**src/rtl/clock_mode_ctrl.sv**
```systemverilog
// clock_mode_ctrl: key debounce, mode FSM and timing strobes for the
// HH:MM:SS clock / stopwatch datapath.
// Optional feature macro: SET_TIMEOUT_EN (set modes fall back to RUN after
// IDLE_SEC seconds without a key press).
module clock_mode_ctrl #(
  parameter int TICK_DIV       = 50_000_000,
  parameter int SCAN_DIV       = 1_000_000,
  parameter int HOLD_SAMPLES   = 50,
  parameter int REPEAT_SAMPLES = 10,
  parameter int IDLE_SEC       = 10
) (
  input  logic       clk,
  input  logic       rst,
  input  logic       key_add_n,
  input  logic       key_sub_n,
  input  logic       key_mode_n,
  output logic [1:0] mode,
  output logic       sec_tick,
  output logic       sec_clr,
  output logic       min_inc,
  output logic       min_dec,
  output logic       hr_inc,
  output logic       hr_dec,
  output logic       cs_tick,
  output logic       sw_run,
  output logic       sw_clr,
  output logic       disp_sel,
  output logic [5:0] blink_mask
);

  localparam int CS_DIV = TICK_DIV / 100;
  localparam int SEC_W  = $clog2(TICK_DIV);
  localparam int SCAN_W = (SCAN_DIV > 1) ? $clog2(SCAN_DIV) : 1;
  localparam int CS_W   = (CS_DIV > 1) ? $clog2(CS_DIV) : 1;
  localparam int HOLD_W = $clog2(HOLD_SAMPLES + REPEAT_SAMPLES + 1);

  // Reject parameter sets the counters cannot honour.
  if ((TICK_DIV % 100) != 0 || TICK_DIV < 200 || SCAN_DIV < 1 ||
      HOLD_SAMPLES < 1 || REPEAT_SAMPLES < 1 || IDLE_SEC < 1) begin : g_bad_params
    $error("clock_mode_ctrl: illegal parameter combination");
  end

  typedef enum logic [1:0] {
    MODE_RUN     = 2'b00,
    MODE_SET_MIN = 2'b01,
    MODE_SET_HR  = 2'b10,
    MODE_SW      = 2'b11
  } mode_t;

  // ---------------- key input path ----------------
  // bit0 = add, bit1 = sub, bit2 = mode; all active-low
  logic [2:0] key_raw;
  logic [2:0] key_sync;
  assign key_raw = {key_mode_n, key_sub_n, key_add_n};

  for (genvar gi = 0; gi < 3; gi++) begin : g_sync
    logic s1_reg;
    logic s2_reg;
    // Two-flop synchroniser; idles high so a released key never looks pressed
    always_ff @(posedge clk) begin
      if (rst) begin
        s1_reg <= 1'b1;
        s2_reg <= 1'b1;
      end else begin
        s1_reg <= key_raw[gi];
        s2_reg <= s1_reg;
      end
    end
    assign key_sync[gi] = s2_reg;
  end

  logic [SCAN_W-1:0] scan_cnt_reg;
  logic [2:0]        samp_reg;
  logic [2:0]        samp_d_reg;
  logic              samp_tick_reg;   // high in the cycle samp_reg holds a fresh sample
  logic              scan_wrap;
  assign scan_wrap = (scan_cnt_reg == SCAN_W'(SCAN_DIV - 1));

  // Slow key sampling gives the debounce; samp_d lags one cycle for edge detect
  always_ff @(posedge clk) begin
    if (rst) begin
      scan_cnt_reg  <= '0;
      samp_reg      <= 3'b111;
      samp_d_reg    <= 3'b111;
      samp_tick_reg <= 1'b0;
    end else begin
      samp_d_reg    <= samp_reg;
      samp_tick_reg <= scan_wrap;
      if (scan_wrap) begin
        scan_cnt_reg <= '0;
        samp_reg     <= key_sync;
      end else begin
        scan_cnt_reg <= scan_cnt_reg + SCAN_W'(1);
      end
    end
  end

  logic [2:0] press;
  logic       held_add;
  logic       held_sub;
  logic       mode_press;
  assign press      = samp_d_reg & ~samp_reg;
  assign held_add   = ~samp_reg[0];
  assign held_sub   = ~samp_reg[1];
  assign mode_press = press[2];

  // ---------------- timebases ----------------
  logic [SEC_W-1:0] sec_cnt_reg, sec_cnt_next;
  logic [CS_W-1:0]  cs_cnt_reg, cs_cnt_next;
  logic             sec_wrap, cs_wrap, blink_ph_next;
  assign sec_wrap      = (sec_cnt_reg == SEC_W'(TICK_DIV - 1));
  assign sec_cnt_next  = sec_wrap ? '0 : sec_cnt_reg + SEC_W'(1);
  assign blink_ph_next = (sec_cnt_next >= SEC_W'(TICK_DIV / 2));
  assign cs_wrap       = (cs_cnt_reg == CS_W'(CS_DIV - 1));

  // ---------------- mode FSM ----------------
  mode_t             mode_reg, mode_next;
  logic [HOLD_W-1:0] hold_cnt_reg, hold_cnt_next;
  logic              hold_key_reg, hold_key_next;   // 0 = add held, 1 = sub held
  logic              sw_run_reg, sw_run_next;
  logic              sec_tick_reg, sec_clr_reg, min_inc_reg, min_dec_reg;
  logic              hr_inc_reg, hr_dec_reg, cs_tick_reg, sw_clr_reg, disp_sel_reg;
  logic [5:0]        blink_mask_reg, blink_mask_next;
  logic              sec_tick_next, sec_clr_next, sw_clr_next;
  logic              fld_stb, fld_dec;
`ifdef SET_TIMEOUT_EN
  localparam int IDLE_W = $clog2(IDLE_SEC + 1);
  logic [IDLE_W-1:0] idle_cnt_reg, idle_cnt_next;
`endif

  // Next-state and strobe decode; mode press outranks add/sub, add+sub cancels
  always_comb begin
    mode_next     = mode_reg;
    hold_cnt_next = hold_cnt_reg;
    hold_key_next = hold_key_reg;
    sw_run_next   = sw_run_reg;
    sec_clr_next  = 1'b0;
    sw_clr_next   = 1'b0;
    fld_stb       = 1'b0;
    fld_dec       = 1'b0;
    // a RUN->SET_MIN transition clears seconds, so its tick is dropped
    sec_tick_next = sec_wrap &&
                    (mode_reg == MODE_SW || (mode_reg == MODE_RUN && !mode_press));
`ifdef SET_TIMEOUT_EN
    idle_cnt_next = idle_cnt_reg;
`endif
    if (mode_press) begin
      mode_next     = mode_t'(mode_reg + 2'd1);
      hold_cnt_next = '0;
      if (mode_reg == MODE_RUN) sec_clr_next = 1'b1;
    end else begin
      case (mode_reg)
        MODE_SET_MIN, MODE_SET_HR: begin
          if (samp_tick_reg) begin
            if (held_add ^ held_sub) begin
              if (press[0] | press[1]) begin
                hold_cnt_next = HOLD_W'(1);
                hold_key_next = held_sub;
                fld_stb       = 1'b1;
              end else if (hold_cnt_reg != '0 && held_sub == hold_key_reg) begin
                if (hold_cnt_reg == HOLD_W'(HOLD_SAMPLES + REPEAT_SAMPLES - 1)) begin
                  hold_cnt_next = HOLD_W'(HOLD_SAMPLES);
                  fld_stb       = 1'b1;
                end else begin
                  hold_cnt_next = hold_cnt_reg + HOLD_W'(1);
                  if (hold_cnt_reg == HOLD_W'(HOLD_SAMPLES - 1)) fld_stb = 1'b1;
                end
              end else begin
                hold_cnt_next = '0;
              end
            end else begin
              hold_cnt_next = '0;
            end
          end
          fld_dec = hold_key_next;
        end
        MODE_SW: begin
          hold_cnt_next = '0;
          if (press[0] && !held_sub) begin
            sw_run_next = ~sw_run_reg;
          end else if (press[1] && !held_add && !sw_run_reg) begin
            sw_clr_next = 1'b1;
          end
        end
        default: begin
          hold_cnt_next = '0;
        end
      endcase
    end
`ifdef SET_TIMEOUT_EN
    if ((mode_reg == MODE_SET_MIN || mode_reg == MODE_SET_HR) && !mode_press) begin
      if (|press) begin
        idle_cnt_next = '0;
      end else if (sec_wrap) begin
        if (idle_cnt_reg == IDLE_W'(IDLE_SEC - 1)) begin
          mode_next     = MODE_RUN;
          idle_cnt_next = '0;
          hold_cnt_next = '0;
          fld_stb       = 1'b0;
        end else begin
          idle_cnt_next = idle_cnt_reg + IDLE_W'(1);
        end
      end
    end else begin
      idle_cnt_next = '0;
    end
`endif
    if (mode_next != MODE_SW) sw_run_next = 1'b0;

    cs_cnt_next = cs_cnt_reg;
    if (sw_clr_next)     cs_cnt_next = '0;
    else if (sw_run_reg) cs_cnt_next = cs_wrap ? '0 : cs_cnt_reg + CS_W'(1);

    blink_mask_next = 6'b000000;
    if (blink_ph_next && mode_next == MODE_SET_MIN) blink_mask_next = 6'b001100;
    if (blink_ph_next && mode_next == MODE_SET_HR)  blink_mask_next = 6'b110000;
  end

  // State register with all outputs registered from the decoded next values
  always_ff @(posedge clk) begin
    if (rst) begin
      mode_reg       <= MODE_RUN;
      hold_cnt_reg   <= '0;
      hold_key_reg   <= 1'b0;
      sw_run_reg     <= 1'b0;
      sec_cnt_reg    <= '0;
      cs_cnt_reg     <= '0;
      sec_tick_reg   <= 1'b0;
      sec_clr_reg    <= 1'b0;
      min_inc_reg    <= 1'b0;
      min_dec_reg    <= 1'b0;
      hr_inc_reg     <= 1'b0;
      hr_dec_reg     <= 1'b0;
      cs_tick_reg    <= 1'b0;
      sw_clr_reg     <= 1'b0;
      disp_sel_reg   <= 1'b0;
      blink_mask_reg <= 6'b000000;
`ifdef SET_TIMEOUT_EN
      idle_cnt_reg   <= '0;
`endif
    end else begin
      mode_reg       <= mode_next;
      hold_cnt_reg   <= hold_cnt_next;
      hold_key_reg   <= hold_key_next;
      sw_run_reg     <= sw_run_next;
      sec_cnt_reg    <= sec_cnt_next;
      cs_cnt_reg     <= cs_cnt_next;
      sec_tick_reg   <= sec_tick_next;
      sec_clr_reg    <= sec_clr_next;
      min_inc_reg    <= fld_stb && mode_reg == MODE_SET_MIN && !fld_dec;
      min_dec_reg    <= fld_stb && mode_reg == MODE_SET_MIN &&  fld_dec;
      hr_inc_reg     <= fld_stb && mode_reg == MODE_SET_HR  && !fld_dec;
      hr_dec_reg     <= fld_stb && mode_reg == MODE_SET_HR  &&  fld_dec;
      cs_tick_reg    <= sw_run_reg && cs_wrap;
      sw_clr_reg     <= sw_clr_next;
      disp_sel_reg   <= (mode_next == MODE_SW);
      blink_mask_reg <= blink_mask_next;
`ifdef SET_TIMEOUT_EN
      idle_cnt_reg   <= idle_cnt_next;
`endif
    end
  end

  assign mode       = mode_reg;
  assign sec_tick   = sec_tick_reg;
  assign sec_clr    = sec_clr_reg;
  assign min_inc    = min_inc_reg;
  assign min_dec    = min_dec_reg;
  assign hr_inc     = hr_inc_reg;
  assign hr_dec     = hr_dec_reg;
  assign cs_tick    = cs_tick_reg;
  assign sw_run     = sw_run_reg;
  assign sw_clr     = sw_clr_reg;
  assign disp_sel   = disp_sel_reg;
  assign blink_mask = blink_mask_reg;

endmodule

```
**config.mk**
```make
export PLATFORM = ihp-sg13g2
export DESIGN_NAME = clock_mode_ctrl
export DESIGN_NICKNAME = d
export VERILOG_FILES = /design/src/rtl/clock_mode_ctrl.sv
export SDC_FILE = /design/constraint.sdc
export NUM_CORES = 1
export LEC_CHECK = 0
export BUFFER_PORTS_ARGS = -buffer_cell sg13g2_buf_1
export CORE_AREA = 20 20 175 162
export DETAILED_ROUTE_END_ITERATION = 10
export DIE_AREA = 0 0 195 182
export SLEW_MARGIN = 10
export SYNTH_ARGS = -nofsm -noshare
export SYNTH_HDL_FRONTEND = slang
export SYNTH_SLANG_ARGS = --single-unit
```
**constraint.sdc**
```tcl
create_clock -name clk -period 1.2 [get_ports clk]
set_input_delay 0.06 -clock clk [delete_from_list [all_inputs] [get_ports clk]]
set_output_delay 0.06 -clock clk [all_outputs]
set_load 0.03 [all_outputs]
```
**ihp-sg13g2_excerpts/config.mk**
```make
# Some lines of ihp-sg13g2/config.mk
# The design's config.mk overrides what is set with ?=.
export DONT_USE_CELLS += \
sg13g2_lgcp_1 \
sg13g2_sighold \
sg13g2_slgcp_1 \
sg13g2_dfrbp_2
export IO_PLACER_V ?= Metal2
export IO_PLACER_H ?= Metal3
export MIN_ROUTING_LAYER    ?= Metal2
export MAX_ROUTING_LAYER    ?= Metal5
```
**ihp-sg13g2_excerpts/tech.lef**
```lef
# Some lines of ihp-sg13g2/lef/sg13g2_tech.lef
LAYER Metal2
  TYPE ROUTING ;
  DIRECTION VERTICAL ;
  PITCH 0.48 ;
  WIDTH 0.20 ;
END Metal2
LAYER Metal3
  TYPE ROUTING ;
  DIRECTION HORIZONTAL ;
  PITCH 0.42 ;
  WIDTH 0.20 ;
END Metal3
LAYER Metal4
  TYPE ROUTING ;
  DIRECTION VERTICAL ;
  PITCH 0.48 ;
  WIDTH 0.20 ;
END Metal4
LAYER Metal5
  TYPE ROUTING ;
  DIRECTION HORIZONTAL ;
  PITCH 0.42 ;
  WIDTH 0.20 ;
END Metal5
# Some lines of ihp-sg13g2/lef/sg13g2_stdcell.lef
SITE CoreSite
  CLASS CORE ;
  SIZE 0.48 BY 3.78 ;
END CoreSite
```
**ihp-sg13g2_excerpts/setRC.tcl**
```tcl
# Some lines of ihp-sg13g2/setRC.tcl
# kohm/um and pF/um, for estimates until the routed wires are extracted.
set_layer_rc -layer Metal2 -resistance 2.53519E-03 -capacitance 1.69121E-04
set_layer_rc -layer Metal3 -resistance 1.54329E-03 -capacitance 1.82832E-04
set_layer_rc -layer Metal4 -resistance 6.31424E-04 -capacitance 1.66454E-04
set_layer_rc -layer Metal5 -resistance 6.84051E-04 -capacitance 8.57431E-05
set_wire_rc -signal -resistance 2.07259E-03 -capacitance 1.73072E-04
set_wire_rc -clock -resistance 2.48603E-03 -capacitance 1.44812E-04
```
**ihp-sg13g2_excerpts/cells.lib**
```liberty
/* Parts of the Liberty data used for synthesis and timing (excerpt, values as in the source). It
   holds, for a selection of cell families, the type with the most total area after synthesis (run
   1). Some cells of the worst setup path after synthesis (run 1) are included. Some of that path's
   arcs have their delay table, with only the index points near the path's slews and loads. Of an
   arc's conditions, only those that set its delay on the path are kept. Everything else is left
   out. */
/* ihp-sg13g2/lib/sg13g2_stdcell_typ_1p20V_25C.lib */
library (sg13g2_stdcell_typ_1p20V_25C) {
  delay_model : table_lookup;
  capacitive_load_unit (1,pf);
  leakage_power_unit : "1pW";
  time_unit : "1ns";
  voltage_unit : "1V";
  nom_temperature : 25;
  nom_voltage : 1.2;
  operating_conditions (sg13g2_stdcell_typ_1p20V_25C) {
    process : 1;
    temperature : 25;
    voltage : 1.2;
  }
  lu_table_template (TIMING_DELAY_7x7ds1) {
    variable_1 : input_net_transition;
    variable_2 : total_output_net_capacitance;
  }
  cell (sg13g2_buf_1) {
    area : 7.2576;
    pin (X) {
      direction : "output";
      function : "A";
      timing () {
        related_pin : "A";
        timing_sense : positive_unate;
        timing_type : combinational;
        cell_fall (TIMING_DELAY_7x7ds1) {
          index_1 ("0.0186, 0.0966, 0.174");
          index_2 ("0.001, 0.0234");
          values ( \
            "0.0526983, 0.107891", \
            "0.0854813, 0.142136", \
            "0.105421, 0.163464" \
          );
        }
      }
    }
    pin (A) {
      direction : "input";
      capacitance : 0.00226339;
    }
  }
  cell (sg13g2_dfrbpq_1) {
    area : 48.9888;
    cell_leakage_power : 510.516;
    pin (Q) {
      direction : "output";
      function : "IQ";
      timing () {
        related_pin : "CLK";
        timing_sense : non_unate;
        timing_type : rising_edge;
        cell_rise (TIMING_DELAY_7x7ds1) {
          index_1 ("0.0186, 0.0966");
          index_2 ("0.001, 0.0234, 0.039");
          values ( \
            "0.156312, 0.221556, 0.264872", \
            "0.193883, 0.259702, 0.303134" \
          );
        }
      }
    }
    pin (CLK) {
      direction : "input";
      capacitance : 0.00276968;
    }
    pin (D) {
      direction : "input";
      capacitance : 0.00141962;
    }
    pin (RESET_B) {
      direction : "input";
      capacitance : 0.00508666;
    }
    ff (IQ,IQN) {
      clear : "RESET_B'";
      clocked_on : "CLK";
      next_state : "D";
    }
  }
  cell (sg13g2_nand3_1) {
    area : 9.072;
    cell_leakage_power : 87.1848;
    pin (Y) {
      direction : "output";
      function : "!(A*B*C)";
    }
    pin (A) {
      direction : "input";
      capacitance : 0.00287977;
    }
    pin (B) {
      direction : "input";
      capacitance : 0.00300949;
    }
    pin (C) {
      direction : "input";
      capacitance : 0.00297917;
    }
  }
  cell (sg13g2_nand4_1) {
    area : 10.8864;
    pin (Y) {
      direction : "output";
      function : "!(A*B*C*D)";
      timing () {
        related_pin : "B";
        timing_sense : negative_unate;
        timing_type : combinational;
        cell_fall (TIMING_DELAY_7x7ds1) {
          index_1 ("0.0966, 0.174");
          index_2 ("0.001, 0.0234, 0.039");
          values ( \
            "0.0971045, 0.281225, 0.404159", \
            "0.115536, 0.311595, 0.435433" \
          );
        }
      }
      timing () {
        related_pin : "C";
        timing_sense : negative_unate;
        timing_type : combinational;
        cell_fall (TIMING_DELAY_7x7ds1) {
          index_1 ("0.0186, 0.0966");
          index_2 ("0.001, 0.0234");
          values ( \
            "0.0791897, 0.257114", \
            "0.10484, 0.287102" \
          );
        }
      }
    }
    pin (A) {
      direction : "input";
      capacitance : 0.00287103;
    }
    pin (B) {
      direction : "input";
      capacitance : 0.00301034;
    }
    pin (C) {
      direction : "input";
      capacitance : 0.00302907;
    }
    pin (D) {
      direction : "input";
      capacitance : 0.00299934;
    }
  }
  cell (sg13g2_nor2_1) {
    area : 7.2576;
    cell_leakage_power : 82.9235;
    pin (Y) {
      direction : "output";
      function : "!(A+B)";
    }
    pin (A) {
      direction : "input";
      capacitance : 0.00304068;
    }
    pin (B) {
      direction : "input";
      capacitance : 0.00291906;
    }
  }
  cell (sg13g2_nor3_1) {
    area : 9.072;
    pin (Y) {
      direction : "output";
      function : "!(A+B+C)";
      timing () {
        related_pin : "B";
        timing_sense : negative_unate;
        timing_type : combinational;
        cell_rise (TIMING_DELAY_7x7ds1) {
          index_1 ("0.0186, 0.0966");
          index_2 ("0.001, 0.0234");
          values ( \
            "0.0713288, 0.270165", \
            "0.0964829, 0.298894" \
          );
        }
      }
      timing () {
        related_pin : "C";
        timing_sense : negative_unate;
        timing_type : combinational;
        cell_rise (TIMING_DELAY_7x7ds1) {
          index_1 ("0.0186, 0.0966, 0.174");
          index_2 ("0.001, 0.0234");
          values ( \
            "0.05497, 0.255903", \
            "0.079928, 0.28532", \
            "0.0963977, 0.315647" \
          );
        }
      }
    }
    pin (A) {
      direction : "input";
      capacitance : 0.00301098;
    }
    pin (B) {
      direction : "input";
      capacitance : 0.00302226;
    }
    pin (C) {
      direction : "input";
      capacitance : 0.00289876;
    }
  }
  cell (sg13g2_xnor2_1) {
    area : 14.5152;
    pin (Y) {
      direction : "output";
      function : "!(A^B)";
      timing () {
        related_pin : "B";
        timing_sense : positive_unate;
        timing_type : combinational;
        when : "A";
        cell_rise (TIMING_DELAY_7x7ds1) {
          index_1 ("0.0966, 0.174, 0.3294");
          index_2 ("0.001, 0.0234");
          values ( \
            "0.100331, 0.168662", \
            "0.121679, 0.190904", \
            "0.151833, 0.223555" \
          );
        }
      }
    }
    pin (A) {
      direction : "input";
      capacitance : 0.00562179;
    }
    pin (B) {
      direction : "input";
      capacitance : 0.00508831;
    }
  }
  cell (sg13g2_xor2_1) {
    area : 14.5152;
    cell_leakage_power : 184.817;
    pin (X) {
      direction : "output";
      function : "(A^B)";
    }
    pin (A) {
      direction : "input";
      capacitance : 0.00574527;
    }
    pin (B) {
      direction : "input";
      capacitance : 0.00513561;
    }
  }
}
```
# --- After elaboration in Yosys (flattened, before gate mapping) ---
# Index checks and enable logic that the tools add are counted.
totals:
  mem_bits_ro: 0
  output_inout_bits: 18
  latch_bits: 0
  elab_cells: 112
  ramBits: 0
  ff_bits: 103
  input_bits: 5
  n_memories: 0
classes:
  n_shift: 0
  bitwise_logic: 9
  multipliers: 0
  n_mux: 27
  magnitude_cmp: 1
  add_sub_neg: 5
  div: 0
  n_eq_ne: 13
  reduce_logical: 30
op_table:
  columns: ["op", "n"]
  rows:
  - ["$mux 6", 5]
  - ["$add 26x1->26 const B", 1]
  - ["$eq 26x26->1 const B", 1]
  - ["$ge 26x25->1 const B", 1]
  - ["$mux 26", 1]
  - ["$add 20x1->20 const B", 1]
  - ["$eq 20x20->1 const B", 1]
  - ["$add 19x1->19 const B", 1]
  - ["$eq 19x19->1 const B", 1]
  - ["$mux 19", 1]
  - ["$mux 1", 18]
  - ["$logic_and 1x1->1", 15]
  - ["$eq 6x6->1 const B", 2]
  - ["$reduce_or 2->1", 6]
  - ["$eq 2x2->1 const B", 4]
  - ["$add 6x1->6 const B", 1]
  - ["$reduce_bool 6->1", 1]
  - ["$not 1->1", 5]
  - ["$eq 2x1->1 const B", 2]
  - ["$mux 4", 1]
  - ["$and 3x3->3", 1]
  - ["$logic_not 1->1", 3]
  - ["$not 3->3", 1]
  - ["$reduce_and 3->1", 1]
  - ["other kinds (10)", 10]

# --- Depth between registers and ports, before layout ---
# Gate-level depths: netlist (run 1).
depth:
  word_depth: 11
  ltp_mapped: 9
  ltp_nobuf: 6

# --- Least setup slack after synthesis (run 1) ---
# Ideal clock, no wire load.
synth_path:
  kind: "flip-flop to flip-flop"
  from: "register sw_run_reg, in the netlist sw_run"
  to: "register cs_cnt_reg[16]"
  setup_time_ns: 0.122
  path_stages_with_launch: 10
  t_arrival_ns: 1.202
  period_less_slack_ns: 1.324
  required_time_ns: 1.078
  path_slack_ns: -0.124
  path_buffers: 3
  path_cell_list: "dfrbpq_1 -> buf_1 -> nand4_1 -> buf_1 -> nor3_1 -> nand4_1 -> buf_1 -> nor3_1 -> xnor2_1 -> nor2_1"
synth_via:
  elab_chain_len: 7
synth_lines:
  columns: ["element", "line_no", "text"]
  rows:
  - ["start, declared", "120", "logic sw_run_reg, sw_run_next;"]
  - ["start signal, assigned", "245", "sw_run_reg <= sw_run_next;"]
  - ["$logic_not 1->1", "181", "end else if (press[1] && !held_add && !sw_run_reg) begin"]
  - ["$logic_and 1x1->1", "181", null]
  - ["$mux 1", "181", null]
  - ["$mux 1", "179", "if (press[0] && !held_sub) begin"]
  - ["$mux 1", "152", "case (mode_reg)"]
  - ["$mux 1", "147", "if (mode_press) begin"]
  - ["$reduce_or 2->1 (no line)", null, null]
  - ["end signal, assigned", "247", "cs_cnt_reg <= cs_cnt_next;"]
  - ["end, declared", "109", "logic [CS_W-1:0] cs_cnt_reg, cs_cnt_next;"]
# Parallel ways exist; a longest one is shown, timed or not.
# A chain may end at the register's enable or synchronous reset.

# --- Final worst setup path (run 1) ---
layout_path:
  from: "register scan_cnt_reg[0]"
  to: "register scan_cnt_reg[14]"
layout_via:
  elab_chain_len: 2
  elab_cells_between_ends: 3
  classes_between: "1 x add/sub; 1 x eq/ne; 1 x reduce/logical"
layout_lines:
  columns: ["element", "line_no", "text"]
  rows:
  - ["start, declared", "72", "logic [SCAN_W-1:0] scan_cnt_reg;"]
  - ["start signal, assigned", "93", "scan_cnt_reg <= scan_cnt_reg + SCAN_W'(1);"]
  - ["branches (longest 2 deep; another with $add 20x1->20)", null, null]
# Parallel ways; which one is timed is not known.

# --- Use of the excerpt's cells after synthesis (run 1) ---
synth_cells_by_type:
  columns: ["cell", "n", "area_um2"]
  rows:
  - ["dfrbpq_1", 99, 4849.9]
  - ["nor2_1", 83, 602.4]
  - ["xor2_1", 35, 508.0]
  - ["xnor2_1", 33, 479.0]
  - ["nand3_1", 32, 290.3]
  - ["buf_1", 29, 210.5]
  - ["nor3_1", 15, 136.1]
  - ["nand4_1", 12, 130.6]
  - ["types not in the excerpt (25)", 175, 1649.3]
  - ["total", 513, 8856.0]

# --- Slew, load and delay along the worst setup path after synthesis (run 1) ---
# Ideal clock, no wire load.
synth_launch:
  kind: "flip-flop to flip-flop"
  launch_clk_at_ns: 0.0000
synth_path_arcs:
  columns: ["cell", "arc", "edge_in_out", "in_slew_ns", "load_cap_pF", "arc_delay_ns"]
  rows:
  - ["dfrbpq_1", "CLK to Q", "rise to rise", 0.0000, 0.0323, 0.2371]
  - ["buf_1", "A to X", "rise to rise", 0.1387, 0.0232, 0.1604]
  - ["nand4_1", "B to Y", "rise to fall", 0.1037, 0.0022, 0.1090]
  - ["buf_1", "A to X", "fall to fall", 0.0726, 0.0165, 0.1142]
  - ["nor3_1", "B to Y", "fall to rise", 0.0605, 0.0031, 0.1040]
  - ["nand4_1", "C to Y", "rise to fall", 0.0850, 0.0022, 0.1110]
  - ["buf_1", "A to X", "fall to fall", 0.0710, 0.0166, 0.1139]
  - ["nor3_1", "C to Y", "fall to rise", 0.0608, 0.0051, 0.1058]
  - ["xnor2_1", "B to Y", "rise to rise", 0.1084, 0.0030, 0.1097]
  - ["nor2_1", "B to Y", "rise to fall", 0.0697, 0.0014, 0.0372]
synth_capture:
  t_arrival_ns: 1.2023
  required_time_ns: 1.0784
  path_slack_ns: -0.1239

==> results of run 1 <==
stage by stage:
step	TNS [ps]	cells	cell area, um^2
after floorplan	-112	612	9620
after global routing	-2570	720	11300
after CTS	-26.5	711	10900
after detailed placement	-66.3	672	10000
final	-13.6	720	11300
after global placement	-6.56	672	10000
layout make-up:
type | count | area, um^2
clock buffers | 19 | 764
multi-input cells | 354 | 3740
flip-flops and latches | 99 | 4870
tie cells | 101 | 733
inverters | 20 | 109
repair buffers | 114 | 1000
fillers | 1177 | 9750
clock inverters | 13 | 70.8
repair_timing:
action / CTS / global route
setup buffers: 3 / 9
endpoints found under the hold margin: 4 / 0
pin swaps: 8 / 31
gates resized for setup: 5 / 61
hold buffers: 4 / 0
setup endpoints to repair: 27 / 58
power groups by stage:
| stage | Sequential (mW) | Clock (mW) | Combinational, mW |
|---|---|---|---|
| floorplan | 4.50 | 0 | 0.0852 |
| global placement | 4.49 | 0 | 0.108 |
| detailed placement | 4.50 | 0 | 0.111 |
| CTS | 4.45 | 3.13 | 0.119 |
| global route | 4.45 | 3.23 | 0.159 |
| finish | 4.46 | 3.04 | 0.140 |
logic make-up after synthesis:
| family | Yosys count | share of synthesized area |
|---|---|---|
| other | 2 | 0.00164 |
| AND/OR/NAND/NOR | 250 | 0.249 |
| AO/OA/AOI/OAI | 33 | 0.0361 |
| flip-flops | 99 | 0.548 |
| multiplexers | 3 | 0.00615 |
| XOR/XNOR | 68 | 0.111 |
| buffers and inverters | 58 | 0.0481 |
routing by layer:
metal / up-vias / track usage / part of all wire
Metal1: 2058 / - / -
Metal2: 1574 / 0.123 / 0.56
Metal3: 41 / 0.0818 / 0.43
Metal4: 0 / 0 / 0.013
Metal5: - / 0 / 0
worst min-delay path by stage:
stage                                  endpoint  depth (start not counted)                         from  slack, ps
finish              g_sync[1].s2_reg$_SDFF_PP1_                          1  g_sync[1].s1_reg$_SDFF_PP1_        280
global route        g_sync[2].s1_reg$_SDFF_PP1_                          3                   key_mode_n        280
CTS                 g_sync[2].s1_reg$_SDFF_PP1_                          3                   key_mode_n        270
detailed placement  g_sync[0].s1_reg$_SDFF_PP1_                          2                    key_add_n        230
global placement    g_sync[2].s1_reg$_SDFF_PP1_                          2                   key_mode_n        230
floorplan           g_sync[0].s1_reg$_SDFF_PP1_                          1                    key_add_n        170
cells in the final DEF (no fill, tap or decap), types with 3 or more instances in the layout:
cell type | netlist | final
a21oi_1 | 16 | 15
and2_1 | 14 | 13
and3_1 | 7 | 6
and4_1 | 5 | 3
buf_1 | 29 | 91
buf_16 | 0 | 16
buf_2 | 6 | 14
buf_8 | 1 | 8
dfrbpq_1 | 99 | 90
dfrbpq_2 | 0 | 9
dlygate4sd3_1 | 0 | 4
inv_1 | 20 | 33
mux2_1 | 3 | 3
nand2_1 | 31 | 26
nand2_2 | 0 | 5
nand2b_1 | 8 | 8
nand3_1 | 32 | 32
nand3b_1 | 3 | 3
nand4_1 | 12 | 12
nor2_1 | 83 | 64
nor2_2 | 1 | 20
nor2b_1 | 8 | 7
nor3_1 | 15 | 9
nor3_2 | 1 | 7
nor4_1 | 11 | 9
nor4_2 | 2 | 4
o21ai_1 | 12 | 12
or2_1 | 16 | 14
tiehi | 1 | 99
xnor2_1 | 33 | 33
xor2_1 | 35 | 35
critical path, delay by kind of cell, from the launching register on:
family                    cells  cell delay [ps]
and+or+nand+nor               5              490
buffers and inverters         3              290
DFF                           1              180
xor gates and xnor gates      1              120
==> out/qor.csv, run 1 <==
metric,value,unit
WL Metal2,7150,um
post-synth top area cell,dfrbpq_1,
Clock power frac,0.398,
chip width,195,um
Critical Path AT,1380,ps
period utilization,1.01,
Die ar.,35500,um^2
"Max FO, Critical Path",3,
buffers added on ports,20,
Place WS,-10.7,ps
DRT antenna net count,0,
sequential share of the synthesized area,0.548,
mean post-synth cell area,17.3,um^2
initial antenna violation count,0,
Critical Path Source,scan_cnt_reg[0]$_SDFF_PP0_,
Rows,36,
Mapped Cells,513,
via/cell ratio,5.10,
Pleak,666,nW
drt total wl,12800,um
sw power,1.09,mW
CP Capture Type,flip-flop,
max reg flops,26,
final setup skew,10.1,ps
CTS tree,built,
fin. max-slew vios,0,
Synth Cell Area,8860,um^2
Initial Util,0.421,
RR Startpoint,scan_cnt_reg[0]$_SDFF_PP0_,
crit-path cells,"nand4_1, buf_1, nor4_2, buf_1, and2_2, buf_2, nand2_1, xnor2_1, nor2_2",
I/O pin cnt,23,
core area,21000,um^2
post-DP HPWL,9340,um
most numerous cell in the Yosys netlist,dfrbpq_1,
setup ws final,-6.19,ps
H-Tree Depth,4,
Clock Latency Late Sink,300,ps
largest net degree at the start of global routing,17,
Metal3 wire len,5470,um
global route overflow,0,
Nets,712,
GRT Total Usage,0.0501,
# Taps,0,
end point of the critical path,scan_cnt_reg[14]$_SDFF_PP0_,
cells on worst reg2reg path,9,
Sink Count,99,
DR iter-0 viols,118,
Avg WL per Cell,17.8,um
hold slack,281,ps
Bufs on Longest Clock Path,2,
WL Metal4,170,um
max_cap viols,0,
Seq pwr share,0.583,
TritonCTS Buffers,17,
n_diodes,0,
Hold Path Class,reg -> reg,
post-layout util,0.536,
violated checks,"max-fanout violations, negative setup slack",
endpoints failing setup,3,
dominant synthesized flop cell,dfrbpq_1,
measured slew at the worst slew-check pin,234,ps
crit-path max cell delay,180,ps
layout cell share with drive strength beyond 1,0.126,
Synth top area share,0.548,
Max Clk Rate,829,MHz
max-fanout violation count,1,
power share of the combinational group,0.018,
GP Congestion,0.496,
status,"finished, violations left",
synth warn,1,
RSZ-0062 raised after global routing,yes,
final hold vios,0,
number of global-route vias before repair,3835,
global-route wire length before repair,21300,um
R2R Setup Slk,-6,ps
Sw Share,0.143,
Setup CP Type,reg -> reg,
synth cell count leaders,"dfrbpq_1, nor2_1, xor2_1, xnor2_1, nand3_1",
iteration count of the initial detailed-routing pass,4,
via count,3673,
Startpoint Class,flip-flop,
"most used cell, CP",buf_1,
slowest CP cell,dfrbpq_2,
area grow syn2layout,27.4,%
worst rel slew slack,0.907,
"Distinct cells, synth",33,
"FF+latch count, synth",99,
Internal,6.54,mW
R2R Path End,scan_cnt_reg[14]$_SDFF_PP0_,
Max IR drop VDD,10700,uV
die height,182,um
clock root buffer,buf_8,
total power draw,7.64,mW
DRC errors left,0,
"CTS clk-pin slew, worst paths",30,ps
critical path required time,1380,ps
min Tclk post-route,1210,ps
PwrDens,677,nW/um^2
synth top area cells,"dfrbpq_1, nor2_1, xor2_1",
(Power assumes the default switching activity.)
==> inputs of run 2 (changes only) <==
Settings changed: CTS_BUF_LIST set to sg13g2_buf_4 sg13g2_buf_8, SETUP_SLACK_MARGIN set to 0.05.
==> out/qor.csv, run 2 (synthesized netlist as in run 1, its figures left out) <==
metric,value,unit
slowest CP cell,dfrbpq_1,
global route overflow,0,
final setup skew,4.13,ps
core area,21000,um^2
die height,182,um
period utilization,1.01,
max_cap viols,0,
Sink Count,99,
Rows,36,
max reg flops,26,
largest net degree at the start of global routing,17,
"Max FO, Critical Path",4,
DRC errors left,0,
PwrDens,588,nW/um^2
Die ar.,35500,um^2
WL Metal2,6980,um
setup ws final,-17.4,ps
measured slew at the worst slew-check pin,221,ps
Metal3 wire len,5470,um
number of global-route vias before repair,3794,
Hold Path Class,in -> reg,
violated checks,"max-fanout violations, negative setup slack",
critical path required time,1310,ps
FF+latch area,4870,um^2
"CTS clk-pin slew, worst paths",30,ps
"commonest non-fill, non-tap cell in the layout",tiehi,
Place WS,-43.9,ps
buffers added on ports,20,
FILL cells,1182,
max-fanout violation count,1,
chip width,195,um
worst hold start,key_add_n,
post-DP HPWL,9340,um
end point of the critical path,samp_reg[2]$_SDFFE_PP1P_,
DRT antenna net count,0,
clock root buffer,buf_8,
CP Capture Type,flip-flop,
drt total wl,12700,um
fin. max-slew vios,0,
endpoints failing setup,3,
Multi-input gate area,3760,um^2
Critical Path Source,scan_cnt_reg[3]$_SDFF_PP0_,
CP Buf/Inv Count,3,
Pleak,673,nW
via/cell ratio,5.14,
setup_tns,-38.2,ps
cells on worst reg2reg path,8,
status,"finished, violations left",
I/O pin cnt,23,
Clock Latency Late Sink,230,ps
CTS tree,built,
H-Tree Depth,4,
RR Startpoint,scan_cnt_reg[3]$_SDFF_PP0_,
area grow syn2layout,24.6,%
n_diodes,0,
DR iter-0 viols,143,
TritonCTS Buffers,17,
Initial Util,0.421,
most frequent cells in the layout,"tiehi, buf_1, dfrbpq_1",
Avg WL per Cell,17.6,um
layout cell share with drive strength beyond 1,0.134,
crit-path max cell delay,180,ps
GRT Total Usage,0.0490,
R2R Setup Slk,-20,ps
initial antenna violation count,0,
min Tclk post-route,1220,ps
Nets,717,
final hold vios,0,
worst rel slew slack,0.912,
iteration count of the initial detailed-routing pass,4,
Max Clk Rate,821,MHz
Bufs on Longest Clock Path,2,
Startpoint Class,flip-flop,
cell depth of the worst setup path,8,
global-route wire length before repair,20900,um
R2R Path End,samp_reg[2]$_SDFFE_PP1P_,
crit-path cells,"nand4_1, buf_4, buf_1, nor3_2, and4_1, buf_8, mux2_1, or2_1",
# Taps,0,
Setup CP Type,reg -> reg,
Max IR drop VDD,6990,uV
via count,3727,
WL Metal4,289,um
CP top delay family,simple AND/OR/NAND/NOR gates,
Critical Path AT,1330,ps
RSZ-0062 raised after global routing,yes,
GP Congestion,0.499,
## run 2: how the worst min path moves through the flow
stage | depth (start not counted) | end | slack (ps)
after global routing | 2 | g_sync[0].s1_reg$_SDFF_PP1_ | 30
after detailed placement | 2 | g_sync[2].s1_reg$_SDFF_PP1_ | 220
after CTS | 2 | g_sync[0].s1_reg$_SDFF_PP1_ | 30
after floorplan | 1 | g_sync[0].s1_reg$_SDFF_PP1_ | 170
final | 2 | g_sync[0].s1_reg$_SDFF_PP1_ | 30
after global placement | 2 | g_sync[2].s1_reg$_SDFF_PP1_ | 220
## run 2: cell type report
class	count	share of cell area
flip-flops and latches	99	0.441
clock buffers	17	0.0363
clock inverters	15	0.00740
tie cells	101	0.0664
repair buffers	119	0.0982
multi-input cells	354	0.341
inverters	20	0.00987
## run 2: report_power, final
part / internal [mW] / switching [mW]
combinational: 0.0525 / 0.0967
sequential: 4.45 / 0.00588
clock: 1.07 / 0.815
total: 5.57 / 0.918
## run 2: repair_timing
| action | CTS | global route |
|---|---|---|
| endpoints found under the hold margin | 2 | 0 |
| resized for setup | 15 | 43 |
| hold buffers | 2 | 0 |
| pin swaps | 18 | 30 |
| setup endpoints to repair | 40 | 54 |
| setup buffers | 13 | 10 |
## run 2: per-layer routing
metal | GRT usage | vias to the layer above | part of all wire
Metal5 | 0 | - | 0
Metal4 | 0 | 0 | 0.023
Metal3 | 0.0812 | 73 | 0.43
Metal2 | 0.119 | 1588 | 0.55
Metal1 | - | 2066 | -
## run 2: through the flow
stage | area (um^2) | utilization | power [mW] | instances | hold slack, ps
finish | 11000 | 0.525 | 6.49 | 725 | 27.5
global route | 11000 | 0.525 | 6.69 | 725 | 27.2
CTS | 10700 | 0.510 | 6.52 | 715 | 28.3
detailed placement | 10100 | 0.479 | 4.61 | 668 | 223
global placement | 10100 | 0.479 | 4.61 | 668 | 222
floorplan | 9720 | - | 4.59 | 612 | 165
==> inputs of run 3 (changes only) <==
Settings changed: MAX_ROUTING_LAYER set to Metal4.
==> out/qor.csv, run 3 (synthesized netlist as in run 1, its figures left out) <==
metric,value,unit
status,"finished, violations left",
violated checks,"max-fanout violations, negative setup slack",
CP Capture Type,flip-flop,
global-route wire length before repair,21000,um
CTS tree,built,
FILL cells,1182,
GP Congestion,0.615,
"commonest non-fill, non-tap cell in the layout",tiehi,
"CTS clk-pin slew, worst paths",30,ps
n_diodes,0,
largest net degree at the start of global routing,17,
via/cell ratio,5.13,
Rows,36,
hold slack,27.6,ps
area grow syn2layout,24.6,%
final hold vios,0,
max-fanout violation count,1,
Die ar.,35500,um^2
global route overflow,0,
Initial Util,0.421,
RSZ-0062 raised after global routing,yes,
Sw Share,0.141,
Sink Count,99,
Clock Latency Late Sink,230,ps
min Tclk post-route,1220,ps
initial antenna violation count,0,
Pleak,673,nW
max_cap viols,0,
H-Tree Depth,4,
iteration count of the initial detailed-routing pass,4,
setup ws final,-22.2,ps
FF+latch area,4870,um^2
"Max FO, Critical Path",4,
DRC errors left,0,
Setup CP Type,reg -> reg,
post-layout util,0.525,
Cells after DPL,668,
max reg flops,26,
GRT Total Usage,0.0680,
critical path required time,1310,ps
endpoints failing setup,3,
via count,3721,
Max IR drop VDD,6990,uV
Non-Filler Instances,725,
Avg WL per Cell,17.6,um
clock root buffer,buf_8,
power share of the combinational group,0.023,
buffers added on ports,20,
die height,182,um
DR iter-0 viols,128,
TritonCTS Buffers,17,
Hold Path Class,in -> reg,
Internal,5.57,mW
layout cell share with drive strength beyond 1,0.134,
measured slew at the worst slew-check pin,221,ps
Nets,717,
chip width,195,um
Bufs on Longest Clock Path,2,
worst rel slew slack,0.912,
# Taps,0,
final setup skew,4.17,ps
core area,21000,um^2
Startpoint Class,flip-flop,
number of global-route vias before repair,3816,
Multi-input gate area,3760,um^2
sw power,918,uW
fin. max-slew vios,0,
Critical Path AT,1340,ps
DRT antenna net count,0,
Clock power frac,0.291,
period utilization,1.02,
PwrDens,588,nW/um^2
drt total wl,12800,um
post-DP HPWL,9340,um
Seq pwr share,0.686,
Max Clk Rate,818,MHz
most frequent cells in the layout,"tiehi, buf_1, dfrbpq_1",
I/O pin cnt,23,
## run 3: cell counts in the layout (fill, tap and decap cells not counted)
Identical to the previous run, type by type.
## run 3: timing repair
item,4_1_cts,5_1_grt
hold endpoints to repair,2,0
gates cloned,0,0
pin swaps,18,30
setup buffers,13,10
hold buffers,2,0
setup endpoints to repair,40,54
gates resized for setup,15,43
## run 3: cell type report
type                            count  share of cell area
Clock inverter                     15             0.00740
Clock buffer                       17              0.0363
Tie cell                          101              0.0664
Sequential cell                    99               0.441
Inverter                           20             0.00987
Timing Repair Buffer              119              0.0982
Multi-Input combinational cell    354               0.341
## run 3: worst max-delay path: stages, from the launching register on
cell and delay (ps):
dfrbpq_1 180, nand4_1 120, buf_4 110, buf_1 70
nor3_2 90, and4_1 190, buf_8 100, mux2_1 150
or2_1 100
## run 3: metrics by stage
| step | TNS (ps) | cell area [um^2] | power (mW) | worst slack [ps] |
|---|---|---|---|---|
| 4_1_cts | 0 | 10700 | 6.52 | 7.69 |
| 6_report | -59.5 | 11000 | 6.49 | -22.2 |
| 2_1_floorplan | -133 | 9720 | 4.59 | -41.8 |
| 3_5_place_dp | -223 | 10100 | 4.61 | -43.9 |
| 3_3_place_gp | -14.8 | 10100 | 4.61 | -9.08 |
| 5_1_grt | -2260 | 11000 | 6.69 | -105 |
## run 3: worst paths after layout
path | startpoint | slack [ps] | endpoint | cells after the start
worst max-delay path | scan_cnt_reg[3]$_SDFF_PP0_ | -20 | samp_reg[2]$_SDFFE_PP1P_ | 8
worst min-delay path | key_add_n | 30 | g_sync[0].s1_reg$_SDFF_PP1_ | 2
worst max register to register | scan_cnt_reg[3]$_SDFF_PP0_ | -20 | samp_reg[2]$_SDFFE_PP1P_ | 8
worst min register to register | g_sync[0].s1_reg$_SDFF_PP1_ | 290 | g_sync[0].s2_reg$_SDFF_PP1_ | 1
## run 3: metal layers
metal	part of all wire	track usage	wire length [um]	up-vias
Metal2	0.55	0.119	7020	1595
Metal4	0.017	0	215	0
Metal5	0	-	0	-
Metal3	0.43	0.0811	5520	57
Metal1	-	-	-	2069
## run 3: power groups by stage
stage	registers, mW	clock network, mW	logic [mW]
after floorplan	4.50	0	0.0925
after global placement	4.49	0	0.116
after detailed placement	4.50	0	0.117
after CTS	4.45	1.95	0.127
after global routing	4.45	2.07	0.169
final	4.45	1.89	0.150
